==> src/rtl/dut_seq_pkg.sv <==
// Shared types for the dut run controller: FSM states, program entry layout
// and the default dut reset length. No pipeline latency; no flow control.
package dut_seq_pkg;

    typedef enum logic [2:0] {
        S_IDLE,
        S_RESET,
        S_RUN,
        S_DRAIN,
        S_DONE
    } state_e;

    typedef struct packed {
        logic [0:2] sig;
        logic [2:0] exp;
    } vec_t;

    localparam int RST_CYCLES_DEF = 10;

endpackage

==> src/rtl/dut_seq_cmp.sv <==
// Expected-value delay line and saturating mismatch counter; compares DUT_LAT
// edges after push. No backpressure: every pushed entry is compared exactly once.
module dut_seq_cmp #(
    parameter int DUT_LAT = 1,
    parameter int CNT_W   = 8
) (
    input  logic             clk,
    input  logic             rst,
    input  logic             clear,
    input  logic             push,
    input  logic [2:0]       exp,
    input  logic [2:0]       xyz,
    output logic [CNT_W-1:0] err_cnt,
    output logic             miss,
    output logic             empty
);

    logic [DUT_LAT-1:0] vld;
    logic [2:0]         exp_pipe [DUT_LAT];

    // Case inequality so that any X/Z bit from the dut is scored as a mismatch.
    assign miss = vld[DUT_LAT-1] && (xyz !== exp_pipe[DUT_LAT-1]);

    // Empty once the only entry left (if any) is the one compared this edge.
    always_comb begin
        empty = 1'b1;
        for (int i = 0; i < DUT_LAT - 1; i++) begin
            if (vld[i]) begin
                empty = 1'b0;
            end
        end
    end

    always_ff @(posedge clk or posedge rst) begin
        if (rst) begin
            vld     <= '0;
            err_cnt <= '0;
            for (int i = 0; i < DUT_LAT; i++) begin
                exp_pipe[i] <= '0;
            end
        end else if (clear) begin
            vld     <= '0;
            err_cnt <= '0;
        end else begin
            vld[0]      <= push;
            exp_pipe[0] <= exp;
            for (int i = 1; i < DUT_LAT; i++) begin
                vld[i]      <= vld[i-1];
                exp_pipe[i] <= exp_pipe[i-1];
            end
            if (miss && (err_cnt != '1)) begin
                err_cnt <= err_cnt + 1'b1;
            end
        end
    end

endmodule

==> src/rtl/dut_seq_ctrl.sv <==
// Run controller for the 3-in/3-out dut: static params, timed dut reset, then a
// program of sig vectors with per-vector expected outputs. done after RST_CYCLES+num_vec+DUT_LAT edges.
module dut_seq_ctrl
    import dut_seq_pkg::*;
#(
    parameter int DEPTH      = 16,
    parameter int RST_CYCLES = RST_CYCLES_DEF,
    parameter int DUT_LAT    = 1,
    parameter int CNT_W      = 8,
    localparam int AW        = $clog2(DEPTH)
) (
    input  logic             clk,
    input  logic             rst,
    input  logic             start,
    input  logic [2:0]       cfg_params,
    input  logic [AW:0]      num_vec,
    input  logic             prog_we,
    input  logic [AW-1:0]    prog_addr,
    input  logic [0:2]       prog_sig,
    input  logic [2:0]       prog_exp,
    output logic             busy,
    output logic             done,
    output logic             pass,
    output logic [CNT_W-1:0] err_cnt,
    output logic             dut_rst_n,
    output logic             dut_param_a,
    output logic             dut_param_b,
    output logic             dut_param_c,
    output logic [0:2]       dut_sig,
    input  logic             dut_x,
    input  logic             dut_y,
    input  logic             dut_z
);

    localparam int RW = $clog2(RST_CYCLES + 1);
    localparam int DW = $clog2(DUT_LAT + 1);

    state_e        state;
    logic [RW-1:0] rst_cnt;
    logic [DW-1:0] drain_cnt;
    logic [AW-1:0] idx;
    logic [AW:0]   nv_q;
    logic [AW:0]   nv_clamped;
    vec_t          mem [DEPTH];
    vec_t          cur;
    logic          last_vec;
    logic          push;
    logic          clear;
    logic          miss;
    logic          pipe_empty;

    assign cur      = mem[idx];
    assign push     = (state == S_RUN);
    assign clear    = (state == S_IDLE) && start;
    assign last_vec = ({1'b0, idx} == (nv_q - 1'b1));

    always_comb begin
        nv_clamped = num_vec;
        if (num_vec > (AW+1)'(DEPTH)) begin
            nv_clamped = (AW+1)'(DEPTH);
        end
    end

    // Program memory is deliberately left unreset and frozen while a run is active.
    always_ff @(posedge clk) begin
        if (prog_we && !busy) begin
            mem[prog_addr].sig <= prog_sig;
            mem[prog_addr].exp <= prog_exp;
        end
    end

    dut_seq_cmp #(
        .DUT_LAT (DUT_LAT),
        .CNT_W   (CNT_W)
    ) u_cmp (
        .clk     (clk),
        .rst     (rst),
        .clear   (clear),
        .push    (push),
        .exp     (cur.exp),
        .xyz     ({dut_x, dut_y, dut_z}),
        .err_cnt (err_cnt),
        .miss    (miss),
        .empty   (pipe_empty)
    );

    always_ff @(posedge clk or posedge rst) begin
        if (rst) begin
            state       <= S_IDLE;
            busy        <= 1'b0;
            done        <= 1'b0;
            pass        <= 1'b0;
            dut_rst_n   <= 1'b0;
            dut_param_a <= 1'b0;
            dut_param_b <= 1'b0;
            dut_param_c <= 1'b0;
            dut_sig     <= '0;
            rst_cnt     <= '0;
            drain_cnt   <= '0;
            idx         <= '0;
            nv_q        <= '0;
        end else begin
            case (state)
                S_IDLE: begin
                    if (start) begin
                        dut_param_a <= cfg_params[2];
                        dut_param_b <= cfg_params[1];
                        dut_param_c <= cfg_params[0];
                        nv_q        <= nv_clamped;
                        pass        <= 1'b0;
                        busy        <= 1'b1;
                        dut_rst_n   <= 1'b0;
                        rst_cnt     <= '0;
                        drain_cnt   <= '0;
                        idx         <= '0;
                        state       <= S_RESET;
                    end
                end
                S_RESET: begin
                    if (rst_cnt == RW'(RST_CYCLES - 1)) begin
                        dut_rst_n <= 1'b1;
                        state     <= (nv_q == '0) ? S_DRAIN : S_RUN;
                    end else begin
                        rst_cnt <= rst_cnt + 1'b1;
                    end
                end
                S_RUN: begin
                    dut_sig <= cur.sig;
                    idx     <= idx + 1'b1;
                    if (last_vec) begin
                        state <= S_DRAIN;
                    end
                end
                S_DRAIN: begin
                    dut_sig <= '0;
                    // The last expected value is compared on this same edge, so pass must include miss.
                    if ((drain_cnt == DW'(DUT_LAT - 1)) && pipe_empty) begin
                        done  <= 1'b1;
                        busy  <= 1'b0;
                        pass  <= (err_cnt == '0) && !miss;
                        state <= S_DONE;
                    end else begin
                        drain_cnt <= drain_cnt + 1'b1;
                    end
                end
                S_DONE: begin
                    done  <= 1'b0;
                    state <= S_IDLE;
                end
                default: begin
                    state <= S_IDLE;
                end
            endcase
        end
    end

endmodule

==> config.mk <==
export PLATFORM = asap7
export DESIGN_NAME = dut_seq_ctrl
export DESIGN_NICKNAME = d
export VERILOG_FILES = /design/src/rtl/dut_seq_pkg.sv /design/src/rtl/dut_seq_cmp.sv /design/src/rtl/dut_seq_ctrl.sv
export SDC_FILE = /design/constraint.sdc
export NUM_CORES = 1
export LEC_CHECK = 0
export ABC_AREA = 1
export BUFFER_PORTS_ARGS = -buffer_cell BUFx2_ASAP7_75t_R
export CORE_ASPECT_RATIO = 0.9
export CORE_MARGIN = 2
export CORE_UTILIZATION = 35
export CORNER = TC
export DETAILED_ROUTE_END_ITERATION = 7
export PLACE_DENSITY = 0.55
export SLEW_MARGIN = 0
export SYNTH_ARGS = -nofsm -noshare
export SYNTH_HDL_FRONTEND = slang
export SYNTH_HIERARCHICAL = 1
export SYNTH_MINIMUM_KEEP_SIZE = 0
export SYNTH_SLANG_ARGS = --single-unit
==> constraint.sdc <==
# times in ps, capacitances in fF
create_clock -name clk -period 435 [get_ports clk]
set_input_delay 43.5 -clock clk [delete_from_list [all_inputs] [get_ports clk]]
set_output_delay 43.5 -clock clk [all_outputs]
set_load 3 [all_outputs]
## After elaboration in Yosys (flattened, before gate mapping)

Memories as Yosys holds them, arrays and structs flattened.
Cells that the tools add are included.
Widths: inputs -> output; s select.

- Reduce and logical (&&, ||, !) cells: 24
- Equal/unequal tests: 13
- Bitwise logic cells: 0
- Div/mod/pow operators: 0
- Mux-type cells: 29
- Add/sub/neg operators: 5
- Shift operators: 0
- Multiply operators: 0
- $lt $le $gt $ge: 1

Operator list:

| cell | number |
|---|---|
| $mux 8 | 2 |
| $pmux 4 s2 | 2 |
| $mux 3 | 4 |
| $pmux 3 s4 | 1 |
| $reduce_bool 2->1 | 6 |
| $mux 1 | 11 |
| $ne 2x2->1 const B | 5 |
| $pmux 1 s2 | 5 |
| $reduce_and 3->1 | 3 |
| $add 4x1->4 const B | 2 |
| $add 8x1->8 const B | 1 |
| $logic_not 8->1 | 1 |
| $mux 4 | 2 |
| $ne 8x8->1 const B | 1 |
| $reduce_and 2->1 | 4 |
| $eq 3x2->1 const B | 2 |
| $pmux 3 s2 | 1 |
| $eq 4x5->1 | 1 |
| $gt 5x5->1 const B | 1 |
| $logic_and 1x1->1 | 5 |
| $logic_not 5->1 | 1 |
| $mux 5 | 1 |
| $sub 5x1->5 const B | 1 |
| $eq 4x4->1 const B | 1 |
| other kinds (7) | 8 |

- Bits in writable memories: 96
- Logic and storage cells: 89
- Bits of input ports: 25
- Bits in latches: 0
- Memory bits (read-only): 0
- Memories kept: 1
- Output and inout bits: 18
- Register bits after elaboration: 39

Memories:

| name | depth | bits a word | rd ports | clocked after Yosys merged registers in | write ports | line | RTL |
|---|---|---|---|---|---|---|---|
| mem | 16 | 6 | 1 | 0 | 1 | dut_seq_ctrl.sv:44 | `vec_t mem [DEPTH];` |

## Longest topological paths before layout

- Depth in word-level cells: 6
- Mapped depth: 10
- Depth with buffers taken out: 8

## Modules after synthesis

The synthesis kept the hierarchy.

Modules (own cells, without submodules):

| module | cells an instance | sequential area each (sq um) | instances | area an instance (sq um) |
|---|---|---|---|---|
| dut_seq_ctrl | 658 | 38.229 | 1 | 89.784 |
| dut_seq_cmp | 90 | 4.549 | 1 | 12.349 |

## Worst setup path before layout

OpenSTA, ideal clock, no wires.

- Path type: reg-to-reg
- From: reg state[2]
- To: reg u_cmp.err_cnt[1]
- Slack: 98.3 ps
- Clock period less this slack: 336.7 ps
- Data arrival time: 314.2 ps
- Buffers on the path: 3
- Data required time: 412.5 ps
- Cell stages (with the launch flop): 11
- Library setup time: 22.5 ps
- Path through: DFFASRHQNx1 NAND2x2 OR3x2 BUFx12f INVx3 BUFx3 INVx1 BUFx2 OAI21x1 NAND2x1 NAND2x1

- Longest elaborated chain between the ends: 3
- Elaborated cells on any way between the ends: 4
- Classes of those cells: mux (1); reduce/logical (3)

Ends and longest elaborated chain:

| what | line | RTL |
|---|---|---|
| from (decl) | dut_seq_ctrl.sv:38 | `state_e state;` |
| from (signal assigned) | dut_seq_ctrl.sv:122 | `state <= (nv_q == '0) ? S_DRAIN : S_RUN;` |
| $logic_not 3->1 (*) | dut_seq_ctrl.sv:54 | `assign clear = (state == S_IDLE) && start;` |
| $logic_and 1x1->1 (*) | dut_seq_ctrl.sv:54 |  |
| via clear | dut_seq_ctrl.sv:48 | `logic clear;` |
| $mux 8 or $reduce_bool 2->1 (tied branches) | - |  |
| to (signal assigned) | dut_seq_cmp.sv:52 | `err_cnt <= err_cnt + 1'b1;` |
| to (decl) | dut_seq_cmp.sv:13 | `output logic [CNT_W-1:0] err_cnt,` |

Mark *: on every way through the listed nets, which the timed path passes. The rest lies on a longest branch.
A chain may end at the register's enable or synchronous reset.

## Worst setup path in the final report

- From: reg state[2]
- To: reg u_cmp.err_cnt[2]

Same word-level chain as after synthesis.

==> results_dict.tcl <==
set metrics [dict create \
    outcome "completed" \
    slew_violations 0 \
    cp_top_family "simple AND/OR/NAND/NOR gates" \
    drtAntennaViolNets 0 \
    gp_congestion 0.546 \
    fin_worst_skew_ps 5.99 \
    multi_input_area_um2 51.2 \
    drtIter0Drc 97 \
    cts_root_buffer "BUFx4" \
    cts_sinks 135 \
    cts_tree "done" \
    worstPathArrival_ps 431 \
    place_area_um2 106 \
    setup_tns_ps 0 \
    portBuffers 42 \
    dp.cells 904 \
    num_rows 59 \
    n_antenna_cell 0 \
    hold_path_class "input pin to async pin" \
    dieHeight_um 20.2 \
    synth_seq_area_share 0.419 \
    syn_avg_cell_area_um2 0.137 \
    path_max_fanout 16 \
    path_buf_inv 2 \
    cts_htree_levels 4 \
    power_mw 2.03 \
    max_stage_delay_ps 91 \
    regArea_um2 42.8 \
    slew_headroom 0.295 \
    worstSkewPairLatency_ps 85 \
    layout_setup_ws_ps 67.6 \
    cp_common_cell "NAND2x1" \
    async_flop_share 0.289 \
    drt_pass1_iterations 3 \
    wirelength_um 2030 \
    busiest_layer "M2" \
    final_cell_area_um2 112 \
    setup_violations 0 \
    start_util 0.358 \
    dp_hpwl_um 1370 \
    clockBufferDepth 2 \
    crit_path_cell_trace "NAND2x2 > OR3x2 > INVx3 > INVx1 > AND3x1 > NAND2x1 > NAND2x1" \
    wl_per_cell_um 2.13 \
    vias 6458 \
    grt_pass1_wl_um 3160 \
    n_fill_cell 1439 \
    grt_max_degree 40 \
    postSynthCellCount 748 \
    hold_viol 0 \
    m2_usage 0.150 \
    yosys_register_bits 135 \
    p_leak_nw 84.6 \
    grt_pass1_vias 5817 \
    rsz0062_at_grt "no" \
    die_x_um 22.0 \
    m3_usage 0.0969 \
    finalNonFillerCells 956 \
    numCtsBuffers 17 \
    ys.flop_type "DFFHQNx1" \
    min_period_over_period 0.845 \
    endpoint_kind "flip-flop" \
    cp.required_ps 498 \
    viasPerCell 6.76 \
    start_kind "flip-flop" \
    netlist_area_um2 102 \
    drc 0 \
    final_util 0.394 \
    io_pins 43 \
    drive_gt1_frac 0.234 \
    critPathSlowestCell "DFFASRHQNx1" \
    path_clk_slew_ps 15 \
    place_ws_ps 71.4 \
    synth_warnings 33 \
    power.density_nw_per_um2 18000 \
    final_nets 851 \
    globalRoutem4Util 0.0181 \
    min_period_ps 367 \
    worstSetupPathType "flip-flop to flip-flop" \
    track_usage 0.0560 \
    ir_worst_vdd_v 0.00362 \
    synth_cell_type_count 45 \
    dieArea_um2 445 \
    maxCapViolations 0 \
    area_growth_pct 10.0 \
    hold_slack_ps 1.24 \
    fmax_ghz 2.72 \
    postCtsSetupBuffers 0 \
    tightestPinTransition_ps 226 \
    overflow 0 \
    coreArea_um2 286 \
]
[flip-flops by register name (all words and copies together) (netlist names), 3 cells and up]
name,count
nv_q,5
mem,96
rst_cnt,4
dut_sig,3
idx,4
u_cmp/err_cnt,8
state,3
u_cmp/exp_pipe,3
[what timing repair did]
| item | CTS | global route |
|---|---|---|
| hold buffers | 21 | 0 |
| endpoints found under the hold margin | 20 | 0 |
| gates resized for setup | 0 | 0 |
[worst register-to-register path: stages (launching register included)]
cell and delay, ps:
DFFASRHQNx1 91, NAND2x2 36, OR3x2 55, INVx3 37, INVx1 63, AND3x1 42, NAND2x1 11, NAND2x1 14
[synth_stat cells (3+ instances only)]
library cell	count	area [um^2]
OAI21x1	29	3.38
DFFASRHQNx1	39	14.8
DFFHQNx1	96	28.0
AND3x2	5	0.510
XOR2x2	9	1.44
BUFx4f	5	0.583
OA21x2	15	1.53
AO21x2	4	0.408
AND2x2	12	1.05
NAND2x1	24	2.10
OR3x1	23	2.01
BUFx3	17	1.49
NAND2x2	8	1.17
AOI221x1	4	0.816
AND2x4	3	0.437
AO21x1	155	13.6
NOR2x2	8	1.17
AOI21x1	34	3.97
INVx4	3	0.262
BUFx2	12	0.875
NOR2x1	128	11.2
AND3x4	13	2.65
INVx2	11	0.642
INVx1	45	1.97
AO22x1	4	0.525
AND3x1	8	0.700
BUFx6f	9	1.31
[power breakdown]
group          switching (mW)  leakage, nW  internal [mW]
clock network           0.157         7.33          0.215
registers               0.136         28.0          0.643
logic                   0.444         49.2          0.433
total                   0.736         84.6           1.29
[logic make-up (layout without fill, tap and decap cells)]
family / count (synthesis) / after routing / synth area share
buffers and inverters: 108 / 160 / 0.0785
other: 2 / 40 / 0.000857
AND/OR/NAND/NOR: 239 / 239 / 0.236
XOR/XNOR: 12 / 12 / 0.0191
AO/OA/AOI/OAI: 252 / 252 / 0.247
flip-flops: 135 / 135 / 0.419
[cells in the final DEF, fill, tap and decap left out, types with 3 or more instances in the layout]
master,n
AND2x4,3
AOI221x1,4
OAI21x1,29
DFFHQNx1,96
INVx3,8
AND2x2,12
AND3x4,13
AO21x1,155
AO22x1,4
INVx2,11
DFFASRHQNx1,39
AO21x2,4
INVx1,45
AND3x2,5
INVx4,3
BUFx3,4
AND3x1,8
BUFx2,63
AOI21x1,34
BUFx4f,3
NOR2x1,128
OR3x1,23
NAND2x1,24
NOR2x2,8
NAND2x2,8
BUFx10,17
TIEHIx1,40
INVx5,3
OA21x2,15
XOR2x2,9
[path summary, 6_finish.rpt]
| path | from | end | slack, ps | cells past startpoint |
|---|---|---|---|---|
| worst max-delay path | state[2] | u_cmp/err_cnt[2] | 68 | 7 |
| worst min-delay path | rst | u_cmp/err_cnt[7] | 1 | 3 |
| worst max register to register | state[2] | u_cmp/err_cnt[2] | 68 | 7 |
| worst min register to register | rst_cnt[3] | rst_cnt[3] | 62 | 1 |
| max in group asynchronous | rst | rst_cnt[1] | 354 | 3 |
| min in group clk | prog_sig[2] | mem[0][3] | 9 | 2 |
[final cells by class]
class | count | share of cell area
Multi-Input combinational cell | 503 | 0.456
Sequential cell | 135 | 0.381
Timing Repair Buffer | 67 | 0.0440
Clock buffer | 22 | 0.0388
Tap cell | 118 | 0.0306
Inverter | 62 | 0.0278
Tie cell | 40 | 0.0156
Clock inverter | 9 | 0.00675
[metal layers]
| layer | share of wire | routed length (um) | vias up |
|---|---|---|---|
| M5 | 0.011 | 23 | 0 |
| M6 | 0 | 0 | 0 |
| M1 | - | - | 2587 |
| M4 | 0.060 | 122 | 22 |
| M7 | 0 | 0 | - |
| M3 | 0.43 | 873 | 193 |
| M2 | 0.50 | 1020 | 3656 |
(Power assumes the default switching activity.)
